File: config.mk
export PLATFORM = ihp-sg13g2
export DESIGN_NAME = req_encoder_flat
export DESIGN_NICKNAME = d
export VERILOG_FILES = /design/src/rtl/req_encoder_if.sv /design/src/rtl/req_encoder.sv /design/src/flat_wrapper.sv
export SDC_FILE = /design/constraint.sdc
export NUM_CORES = 1
export LEC_CHECK = 0
export BUFFER_PORTS_ARGS = -buffer_cell sg13g2_buf_2
export CAP_MARGIN = 0
export CELL_PAD_IN_SITES_DETAIL_PLACEMENT = 1
export CELL_PAD_IN_SITES_GLOBAL_PLACEMENT = 1
export CORE_MARGIN = 25
export CORE_UTILIZATION = 41
export DETAILED_ROUTE_END_ITERATION = 10
export PLACE_DENSITY = 0.84
export SETUP_SLACK_MARGIN = 0.5
export SLEW_MARGIN = 10
export SYNTH_ARGS = -nofsm -noshare
export SYNTH_HDL_FRONTEND = slang
export SYNTH_SLANG_ARGS = --single-unit
File: constraint.sdc
create_clock -name clk -period 1.6 [get_ports clk]
set_clock_uncertainty 0.1 [all_clocks]
set_input_delay 0.32 -clock clk [delete_from_list [all_inputs] [get_ports clk]]
set_output_delay 0.32 -clock clk [all_outputs]
set_load 0.01 [all_outputs]
File: src/rtl/req_encoder_if.sv
// Request/code bundle between event sources and the req_encoder.
// The master side drives strobes and ready; the encoder (slave) returns code, valid, pend and ovf.
interface req_encoder_if #(
  parameter int unsigned N = 8
);
  localparam int unsigned W = $clog2(N);

  logic [N-1:0] I;
  logic         ready;
  logic         clr_ovf;
  logic [W-1:0] Y;
  logic         valid;
  logic [N-1:0] pend;
  logic         ovf;

  modport master (
    output I, ready, clr_ovf,
    input  Y, valid, pend, ovf
  );

  modport slave (
    input  I, ready, clr_ovf,
    output Y, valid, pend, ovf
  );
endinterface

File: src/rtl/req_encoder.sv
// Sequential N-to-log2(N) request encoder: latches event strobes into a pending register and
// serves one pending index at a time over valid/ready. Optional macro: ENC_ROUND_ROBIN_EN.
module req_encoder #(
  parameter int unsigned N = 8
) (
  input  logic         clk,
  input  logic         rst_n,
  req_encoder_if.slave bus
);
  localparam int unsigned W = $clog2(N);

  typedef enum logic {IDLE, PRESENT} state_t;

  state_t       state;
  logic [N-1:0] p_q;
  logic [W-1:0] y_q;
  logic         valid_q;
  logic         ovf_q;

  logic         accept_c;
  logic [N-1:0] y_onehot_c;
  logic [N-1:0] clr_mask_c;
  logic [N-1:0] rest_c;
  logic [N-1:0] p_next_c;
  logic         ovf_set_c;
  logic [W-1:0] sel_first_c;
  logic [W-1:0] sel_next_c;

`ifdef ENC_ROUND_ROBIN_EN
  logic [W-1:0] ptr;

  // First set bit at or above start, wrapping; N is a power of two so W-bit addition wraps mod N.
  function automatic logic [W-1:0] sel(input logic [N-1:0] v, input logic [W-1:0] start);
    logic [W-1:0] idx;
    logic         found;
    logic [W-1:0] res;
    res   = start;
    found = 1'b0;
    for (int k = 0; k < int'(N); k++) begin
      idx = W'(start + W'(k));
      if (!found && v[idx]) begin
        res   = idx;
        found = 1'b1;
      end
    end
    return res;
  endfunction

  always_comb begin
    sel_first_c = sel(p_q, ptr);
    sel_next_c  = sel(rest_c, W'(y_q + W'(1)));
  end

  always_ff @(posedge clk or negedge rst_n) begin
    if (!rst_n) begin
      ptr <= '0;
    end else if (accept_c) begin
      ptr <= W'(y_q + W'(1));
    end
  end
`else
  // Fixed priority: lowest set index wins.
  function automatic logic [W-1:0] sel(input logic [N-1:0] v);
    logic [W-1:0] res;
    res = '0;
    for (int i = int'(N) - 1; i >= 0; i--) begin
      if (v[i]) res = W'(i);
    end
    return res;
  endfunction

  always_comb begin
    sel_first_c = sel(p_q);
    sel_next_c  = sel(rest_c);
  end
`endif

  // Accept/clear bookkeeping; a strobe on a line being cleared keeps it pending without overflow.
  always_comb begin
    accept_c   = valid_q & bus.ready;
    y_onehot_c = N'(1) << y_q;
    clr_mask_c = accept_c ? y_onehot_c : '0;
    rest_c     = p_q & ~y_onehot_c;
    p_next_c   = (p_q & ~clr_mask_c) | bus.I;
    ovf_set_c  = |(bus.I & p_q & ~clr_mask_c);
  end

  always_ff @(posedge clk or negedge rst_n) begin
    if (!rst_n) begin
      state   <= IDLE;
      p_q     <= '0;
      y_q     <= '0;
      valid_q <= 1'b0;
      ovf_q   <= 1'b0;
    end else begin
      p_q <= p_next_c;

      if (ovf_set_c) begin
        ovf_q <= 1'b1;
      end else if (bus.clr_ovf) begin
        ovf_q <= 1'b0;
      end

      // Strobes from the accept cycle are not in rest_c; IDLE picks them up next cycle.
      case (state)
        IDLE: begin
          if (|p_q) begin
            y_q     <= sel_first_c;
            valid_q <= 1'b1;
            state   <= PRESENT;
          end
        end
        PRESENT: begin
          if (accept_c) begin
            if (|rest_c) begin
              y_q <= sel_next_c;
            end else begin
              valid_q <= 1'b0;
              state   <= IDLE;
            end
          end
        end
        default: begin
          valid_q <= 1'b0;
          state   <= IDLE;
        end
      endcase
    end
  end

  assign bus.Y     = y_q;
  assign bus.valid = valid_q;
  assign bus.pend  = p_q;
  assign bus.ovf   = ovf_q;

`ifndef SYNTHESIS
  // Handshake stability: a presented code is held until it is accepted.
  hold_under_backpressure: assert property (
    @(posedge clk) disable iff (!rst_n)
    (valid_q && !bus.ready) |=> (valid_q && $stable(y_q))
  );

  presented_is_pending: assert property (
    @(posedge clk) disable iff (!rst_n)
    valid_q |-> p_q[y_q]
  );
`endif
endmodule

File: src/flat_wrapper.sv
// flat-port wrapper written by rule: the top's interface ports become plain ports
module req_encoder_flat 
#(
  parameter int unsigned N = 8
)
  (clk, rst_n, bus_I, bus_ready, bus_clr_ovf, bus_Y, bus_valid, bus_pend, bus_ovf);
  req_encoder_if #(.N(N)) bus_i ();
  input  logic clk;
  input  logic rst_n;
  input wire logic [$bits(bus_i.I)-1:0] bus_I;
  input wire logic [$bits(bus_i.ready)-1:0] bus_ready;
  input wire logic [$bits(bus_i.clr_ovf)-1:0] bus_clr_ovf;
  output wire logic [$bits(bus_i.Y)-1:0] bus_Y;
  output wire logic [$bits(bus_i.valid)-1:0] bus_valid;
  output wire logic [$bits(bus_i.pend)-1:0] bus_pend;
  output wire logic [$bits(bus_i.ovf)-1:0] bus_ovf;
  assign bus_i.I = bus_I;
  assign bus_i.ready = bus_ready;
  assign bus_i.clr_ovf = bus_clr_ovf;
  assign bus_Y = bus_i.Y;
  assign bus_valid = bus_i.valid;
  assign bus_pend = bus_i.pend;
  assign bus_ovf = bus_i.ovf;
  req_encoder #(.N(N)) u_core (.clk(clk), .rst_n(rst_n), .bus(bus_i));
endmodule
==> flow_summary.toml, run 1 <==
[status]
outcome = "finished, final reports clean"

[global_routing]
overflow = 0
grtUsageTotal_pct = 4.90
antenna_found_initial = 0
grt_max_degree = 9
grt_pass1_wl_mm = 7.50
grt_pass1_vias = 1111

[layout]
fin_area_mm2 = 0.00224
n_fill_cell = 327
nets = 190
antenna_cells = 0
final_common_cell = "buf_2"
final_layout_size_suffix_gt1_share_pct = 27.1
area_growth_pct = 26.4
layout_common_cells = "buf_2, nand2_1, o21ai_1"

[clock_tree]
path_clk_slew_ns = 0.09
clkSinkCount = 14
cts_tree = "built"
root_buffer = "buf_2"
numCtsBuffers = 3
cts_buffer_depth = 2
cts_max_level = 1
cts_hold_buf = 0
clk_latency_ns = 0.18

[detailed_routing]
wl_per_cell_um = 26.7
drt-pass1-iter-count = 4
vias = 1052
drtAntennaViolNets = 0
drt-total-wl_mm = 4.72
drt_iter0_markers = 102
vias_per_cell = 5.94
route.detailed.drc = 0

[timing]
setup_viol = 0
fin_ws_ns = 0.300
rsz0062_at_grt = "yes"
tightest_slew_ns = 0.237
min_period_over_period_pct = 81.2
drv_fanout = 0
max_slew_margin_pct = 90.6
finalMaxSlewViolations = 0
fmax_mhz = 769
finalHoldViolCount = 0
min_period_ns = 1.30
setup_tns_ns = 0

[critical_path]
cp_max_fo = 5
ff2ff_path_depth = 7
cp-start-kind = "flop"
arrival_ns = 1.27
cp.required_ns = 1.57
path_class = "flop to flop"
cp-end-kind = "flop"

[die]
die_w_um = 116
ios = 25
dieHeight_um = 116
die-area_mm2 = 0.0134
nWellTaps = 0
rows = 17
core_mm2 = 0.00419
initial_core_util_pct = 42.2

[place]
gp_congestion = 0.484
port_buffers = 24
dpl_worst_slack_ns = 0.225
post_dp_cell_area_mm2 = 0.00199
hpwl_mm = 3.70

[power_and_ir_drop]
p_per_area_mw_per_mm2 = 355
ir_worst_vdd_mv = 2.92
leakage_nw = 113

[synthesis]
ys_warn_count = 1
syn-cell-area_mm2 = 0.00177
synth_nets = 141
synth_cell_type_count = 22
ys_ff_latch = 14
synth.avg_cell_area_um2 = 13.7
synthCells = 129
ys_seq_area_share_pct = 38.7

[min_path]
hold_path.class = "input port to flop"
holdPathStages = 2

[job]
maxCapViolations = 0
[Yosys cell counts]
master / number / area, um2
a221oi_1: 2 / 29.0
a21o_1: 5 / 63.5
nor3_1: 4 / 36.3
buf_2: 2 / 18.1
mux2_2: 3 / 59.9
nand4_1: 3 / 32.7
nand3_1: 7 / 63.5
a21oi_1: 9 / 81.6
and2_1: 2 / 18.1
nand3b_1: 1 / 12.7
a22oi_1: 3 / 32.5
nor2b_1: 2 / 18.1
or2_1: 7 / 63.5
inv_1: 8 / 43.5
nand2b_1: 7 / 63.5
dfrbpq_1: 14 / 686
or4_1: 1 / 14.5
o21ai_1: 16 / 145
buf_16: 1 / 45.4
nand2_1: 19 / 138
and3_1: 2 / 25.4
nor2_1: 11 / 79.8
[metal layers]
metal / wire, um / global-route usage, % / share of wire [%] / up-vias
Metal5: 0 / 0 / 0 / -
Metal4: 107 / 0 / 2.3 / 0
Metal3: 1920 / 6.94 / 41 / 10
Metal1: - / - / - / 555
Metal2: 2700 / 13.4 / 57 / 487
[final cells by class]
class,instances,area [um2],share of cell area (%)
multi-input combinational,104,1000,44.7
sequential,14,691,30.9
timing repair buffer,47,470,21.0
inverter,8,43.5,1.94
clock buffer,4,34.5,1.54
[flip-flops by register name, indices dropped and copies added, names as in the netlist]
signal,count
u_core.bus.Y,3
u_core.bus.ovf,1
u_core.state,1
u_core.bus.valid,1
u_core.bus.pend,8
[report_power, final]
part | internal, mW | total, mW | switching (mW)
Clock | 0.0450 | 0.124 | 0.0785
Combinational | 0.105 | 0.194 | 0.0893
Sequential | 0.457 | 0.477 | 0.0196
[critical path, stage by stage, from the launching register on]
cell	delay [ns]
dfrbpq_2	0.25
buf_8	0.09
mux2_2	0.17
o21ai_1	0.18
and2_2	0.17
a21oi_2	0.11
nor2_2	0.06
a21oi_1	0.04
[metrics by stage]
step,std cells,hold slack (ns),utilization [%],power [mW]
finish,177,0.198,53.4,0.795
global route,177,0.178,53.4,0.834
CTS,175,0.191,52.0,0.779
detailed placement,158,0.219,47.5,0.627
global placement,158,0.210,47.5,0.620
floorplan,129,0.213,-,0.589
[cell families after synthesis]
kind of cell | count (synthesis) | synth area share (%)
DFF | 14 | 38.7
muxes | 3 | 3.38
buffers and inverters | 11 | 6.05
AOI/OAI and AO/OA | 35 | 19.9
and+or+nand+nor | 66 | 32.0
[final timing paths]
path,start,to,slack [ns]
min in group asynchronous,rst_n,u_core.bus.Y[2],0.28
max in group asynchronous,rst_n,u_core.bus.ovf,0.82
hold / removal,bus_I[0],u_core.bus.pend[0],0.20
hold reg to reg,u_core.bus.valid,u_core.bus.valid,0.24
setup reg to reg,u_core.bus.Y[0],u_core.bus.Y[0],0.30
setup / recovery,u_core.bus.Y[0],u_core.bus.Y[0],0.30
[repair_timing]
action                                  in CTS  in global routing
endpoints found under the setup margin       8                 10
resized for setup                           10                  6
setup buffers                               13                  2
pin swaps                                   13                  4
Power figures use the tool's default switching activity.
==> run 2, diff against run 1 <==
Settings changed: ABC_AREA set to 1, CORE_UTILIZATION 41 to 39, PLACE_DENSITY 0.84 to 0.83.
Clock period 1.6 ns to 1.3 ns, I/O delays scaled along.
==> run 2 against run 1 <==
  * The flow now finishes with violations (setup timing)
  * Wire length increased by 19%
  * Combinational power decreased by 86%
  * Synthesized cell count decreased by 2.3%
  * Register-to-register slack got worse by 0.30 ns
  * Worst hold slack got worse by 0.053 ns
  * Sequential power increased by 11%
  * Flip-flop and latch count unchanged
  * Setup slack got worse by 0.30 ns
  * Critical endpoint is now u_core.bus.Y[2]
==> flow_summary.toml, run 2 <==
[status]
outcome = "finished with violations"
violations = "setup timing"

[min_path]
min_to = "u_core.bus.pend[0]"
hold_path.class = "input port to flop"
min_from = "bus_I[0]"
holdPathStages = 3

[timing]
tightest_slew_ns = 0.204
setup_viol = 1
min_period_ns = 1.30
setup_tns_ns = -0.00131
drv_fanout = 0
fmax_mhz = 768
max_slew_margin_pct = 91.9
finalHoldViolCount = 0
rsz0062_at_grt = "yes"
finalMaxSlewViolations = 0
min_period_over_period_pct = 100
fin_ws_ns = -0.00131

[global_routing]
grt_max_degree = 9
antenna_found_initial = 0
grtUsageTotal_pct = 5.41
overflow = 0
grt_pass1_vias = 1115
grt_pass1_wl_mm = 7.47

[synthesis]
synth_nets = 138
ys.flop_type = "dfrbpq_1"
synthCells = 126
synth_cell_type_count = 19
ys_warn_count = 1
netlist.area_leader.share_pct = 43.2
ys_ff_latch = 14
syn-cell-area_mm2 = 0.00159
post-synth-top-count-cell = "nand2_1"
ys_seq_area_share_pct = 43.2
synth_top_area_cell = "dfrbpq_1"
netlist_top_cells_count = "nand2_1, inv_1, dfrbpq_1, o21ai_1, nor2_1"
ys_top_cells_by_area = "dfrbpq_1, nand2_1, o21ai_1"
synth.avg_cell_area_um2 = 12.6

[critical_path]
arrival_ns = 1.25
path_class = "flop to flop"
cp-start-kind = "flop"
rr_startpoint = "u_core.bus.Y[2]"
cp-end-kind = "flop"
r2r-end = "u_core.bus.Y[2]"
reg2reg_slack_ns = -0.001
cp_max_fo = 8
cp.required_ns = 1.25
ff2ff_path_depth = 9

[power_and_ir_drop]
p_per_area_mw_per_mm2 = 294
leakage_nw = 78.4
ir_worst_vdd_mv = 2.22
finalPower_mw = 0.705

[detailed_routing]
vias = 1209
vias_per_cell = 6.14
route.detailed.drc = 0
drt-total-wl_mm = 5.62
drt_iter0_markers = 102
wl_per_cell_um = 28.5
drt-pass1-iter-count = 4
drtAntennaViolNets = 0

[die]
dieHeight_um = 114
die_w_um = 114
ios = 25
die-area_mm2 = 0.0130
nWellTaps = 0
initial_core_util_pct = 41.4
core_mm2 = 0.00383
rows = 16

[place]
post_dp_cell_area_mm2 = 0.00184
port_buffers = 24
gp_congestion = 0.492
hpwl_mm = 3.33

[clock_tree]
cts_hold_buf = 0
numCtsBuffers = 3
clkSinkCount = 14
cts_buffer_depth = 2
path_clk_slew_ns = 0.09
clk_latency_ns = 0.18
root_buffer = "buf_2"
cts_max_level = 1
cts_tree = "built"

[layout]
final_common_cell = "buf_1"
fin_area_mm2 = 0.00240
nets = 210
largest_reg_flops = 8
area_growth_pct = 51.2
antenna_cells = 0
final_util_pct = 62.6
layout_common_cells = "buf_1, buf_2, nand2_1"
final_layout_size_suffix_gt1_share_pct = 34.5

[job]
maxCapViolations = 0
-- run 2: changes by cell type after synthesis, sizes merged, moves of 4 or more --
| cell | previous run | this run |
|---|---|---|
| a21o | 5 | 1 |
| nand2 | 19 | 35 |
| nand2b | 7 | 1 |
| inv | 8 | 18 |
-- run 2: cells by family (layout without fill, tap and decap cells) --
| kind of cell | count (synthesis) | in the layout | share of synthesized area [%] |
|---|---|---|---|
| compound gates | 25 | 25 | 14.9 |
| buf+inv | 18 | 89 | 6.29 |
| flops | 14 | 14 | 43.2 |
| simple gates | 69 | 69 | 35.7 |
-- run 2: through the flow --
step / hold slack (ns) / worst slack, ns / std cells
2_1_floorplan: 0.218 / 0.202 / 126
5_1_grt: 0.131 / -0.107 / 197
3_5_place_dp: 0.235 / 0.0405 / 151
6_report: 0.144 / -0.00131 / 197
3_3_place_gp: 0.228 / 0.0748 / 151
4_1_cts: 0.143 / 0.105 / 187
-- run 2: final cells by class --
cell class	instances	area, um2
Fill cell	296	1430
Multi-Input combinational cell	94	871
Sequential cell	14	704
Timing Repair Buffer	67	680
Inverter	18	111
Clock buffer	4	34.5
-- run 2: what timing repair did --
action | 4_1_cts | 5_1_grt
setup endpoints to repair | 27 | 27
pin swaps | 11 | 11
resized for setup | 15 | 19
setup buffers | 32 | 10
-- run 2: worst max-delay path, stage by stage (launching register included) --
cell	delay (ns)
dfrbpq_2	0.26
inv_4	0.05
nand3_1	0.15
nand2_2	0.08
nand2_2	0.08
nor2_2	0.08
nand3_1	0.15
nand2_2	0.10
nand2_2	0.06
o21ai_1	0.06
-- run 2: routing by layer --
metal   track usage, %  vias to the layer above  wire length, um
Metal1               -                      563                -
Metal2            15.7                      585             3200
Metal3            6.82                       61             2010
Metal4           0.300                        0              414
Metal5               0                        -                0
-- run 2: worst max-delay path by stage --
stage / depth (start not counted) / endpoint / start
floorplan: 8 / u_core.bus.Y[0] / u_core.bus.Y[1]
global placement: 8 / u_core.bus.Y[2] / u_core.bus.Y[0]
detailed placement: 9 / u_core.bus.Y[0] / u_core.bus.Y[1]
CTS: 9 / u_core.bus.Y[0] / u_core.bus.Y[0]
global route: 8 / u_core.bus.Y[2] / u_core.bus.Y[2]
finish: 9 / u_core.bus.Y[2] / u_core.bus.Y[2]
-- run 2: power breakdown --
part	internal, mW	switching (mW)
clock network	0.0553	0.0944
registers	0.528	0.0000210
logic	0.0121	0.0149
==> run 3, diff against run 2 <==
Settings changed: CELL_PAD_IN_SITES_DETAIL_PLACEMENT 1 to unset, CELL_PAD_IN_SITES_GLOBAL_PLACEMENT 1 to unset, CORE_AREA set to 25 25 88 91, CORE_MARGIN 25 to unset, CORE_UTILIZATION 39 to unset, DIE_AREA set to 0 0 113 116, PLACE_DENSITY 0.83 to 0.68.
Clock period 1.3 ns to 1.25 ns, I/O delays scaled along.
==> run 3 against run 2 <==
  * The run now ends clean
  * Critical path depth stayed put
  * Via count fell by 12%
  * Flip-flop and latch count unchanged
  * Die area is 1.2% higher
  * Total power is 3.0% higher
  * Sequential power up 4.2%
  * Core utilization shrank 5.9 points
  * Clock power about the same
  * Count of clock-buffer cells in the layout stayed put
  * Critical endpoint is now u_core.bus.Y[1]
==> flow_summary.toml, run 3 (same netlist as run 2, synthesis figures left out) <==
[status]
outcome = "finished, final reports clean"

[die]
die_w_um = 113
core_mm2 = 0.00401
dieHeight_um = 116
nWellTaps = 0
initial_core_util_pct = 39.6
ios = 25
die-area_mm2 = 0.0131
rows = 17

[global_routing]
grtUsageTotal_pct = 4.38
grt_max_degree = 9
grt_pass1_vias = 1001
grt_pass1_wl_mm = 6.26
overflow = 0
antenna_found_initial = 0

[min_path]
min_from = "bus_I[1]"
hold_path.class = "input port to flop"

[timing]
finalMaxSlewViolations = 0
max_slew_margin_pct = 94.4
rsz0062_at_grt = "yes"
setup_viol = 0
drv_fanout = 0
min_period_over_period_pct = 98.6
fin_ws_ns = 0.0174
fmax_mhz = 811
min_period_ns = 1.23
tightest_slew_ns = 0.140
finalHoldViolCount = 0

[place]
dpl_worst_slack_ns = 0.0281
hpwl_mm = 2.80
port_buffers = 24
gp_congestion = 0.482

[power_and_ir_drop]
p_switching_mw = 0.106
p_seq_share_pct = 75.7
p_per_area_mw_per_mm2 = 319
leakage_nw = 123
switching_share_pct = 14.7
combPwrFrac_pct = 3.7
ir_worst_vdd_mv = 2.49
p_clk_share_pct = 20.6
internal_power_mw = 0.620

[clock_tree]
numCtsBuffers = 3
cts_tree = "built"
clk_latency_ns = 0.18
clkSinkCount = 14
cts_max_level = 1
cts_buffer_depth = 2
root_buffer = "buf_2"
path_clk_slew_ns = 0.08

[critical_path]
cp-start-kind = "flop"
cp.required_ns = 1.20
arrival_ns = 1.19
cp_max_fo = 7
cp-end-kind = "flop"
rr_startpoint = "u_core.bus.Y[2]"
path_class = "flop to flop"
critPathLaunch = "u_core.bus.Y[2]"

[layout]
layout_common_cells = "buf_1, buf_2, nand2_2"
final_layout_size_suffix_gt1_share_pct = 38.2
final_common_cell = "buf_1"
largest_reg_flops = 8
antenna_cells = 0
final_util_pct = 56.7
nets = 199
area_growth_pct = 43.3

[detailed_routing]
route.detailed.drc = 0
drt-total-wl_mm = 4.14
vias = 1058
wl_metal4_um = 185
routedLengthmetal2_mm = 2.44
drt-pass1-iter-count = 4
metal3_length_mm = 1.52
wl_per_cell_um = 22.3
drt_iter0_markers = 94
vias_per_cell = 5.69
drtAntennaViolNets = 0

[job]
maxCapViolations = 0
## run 3: changes by cell type in the layout (fill, tap and decap cells not counted)
cell,delta
buf_1,-13
buf_2,+6
buf_8,-4
dfrbpq_1,+1
dfrbpq_2,-1
inv_2,-1
inv_4,+1
nand2_1,-2
nand2_2,+2
## run 3: cell type report
| cell class | instances | area (um2) |
|---|---|---|
| multi-input combinational | 94 | 878 |
| inverter | 18 | 114 |
| timing repair buffer | 56 | 546 |
| fill | 233 | 1730 |
| sequential | 14 | 702 |
| clock buffer | 4 | 34.5 |
## run 3: metal layers
layer   share of wire, %  track usage, %
Metal2                59            12.7
Metal3                37            5.52
Metal4               4.5               0
Metal5              0.14               0
## run 3: through the flow
step / power [mW] / instance area, um2 / std cells / setup TNS [ns] / hold slack, ns
2_1_floorplan: 0.567 / 1610 / 126 / 0 / 0.218
6_report: 0.726 / 2280 / 186 / 0 / 0.138
5_1_grt: 0.754 / 2280 / 186 / -0.308 / 0.121
4_1_cts: 0.732 / 2100 / 175 / 0 / 0.125
3_5_place_dp: 0.586 / 1840 / 151 / 0 / 0.235
3_3_place_gp: 0.586 / 1840 / 151 / 0 / 0.230
## run 3: power by group through the flow
stage	Clock, mW	Sequential [mW]	Combinational [mW]
floorplan	0	0.561	0.00584
finish	0.150	0.550	0.0268
CTS	0.156	0.549	0.0266
global route	0.178	0.547	0.0298
detailed placement	0	0.561	0.0259
global placement	0	0.561	0.0251
## run 3: path summary, 6_finish.rpt
path / end / slack, ns / depth (start not counted)
setup reg to reg: u_core.bus.Y[1] / 0.02 / 9
max in group asynchronous: u_core.bus.Y[1] / 0.64 / 2
hold reg to reg: u_core.bus.valid / 0.25 / 1
setup / recovery: u_core.bus.Y[1] / 0.02 / 9
hold / removal: u_core.bus.pend[1] / 0.14 / 3
min in group asynchronous: u_core.bus.pend[7] / 0.21 / 1
## run 3: critical path: stages, from the launching register on
cell and delay [ns]:
dfrbpq_2 0.26, buf_1 0.10, nand3_1 0.09, nand2_2 0.08
nand2_2 0.06, nor2_2 0.07, nand3_1 0.14, nand2_2 0.09
nor2_1 0.05, a21oi_1 0.07
## run 3: repair_timing
action                                  CTS  global route
gates cloned                              0             0
pin swaps                                14            20
endpoints found under the setup margin   27            27
resized for setup                        21            13
setup buffers                            20            11
hold buffers                              0             0
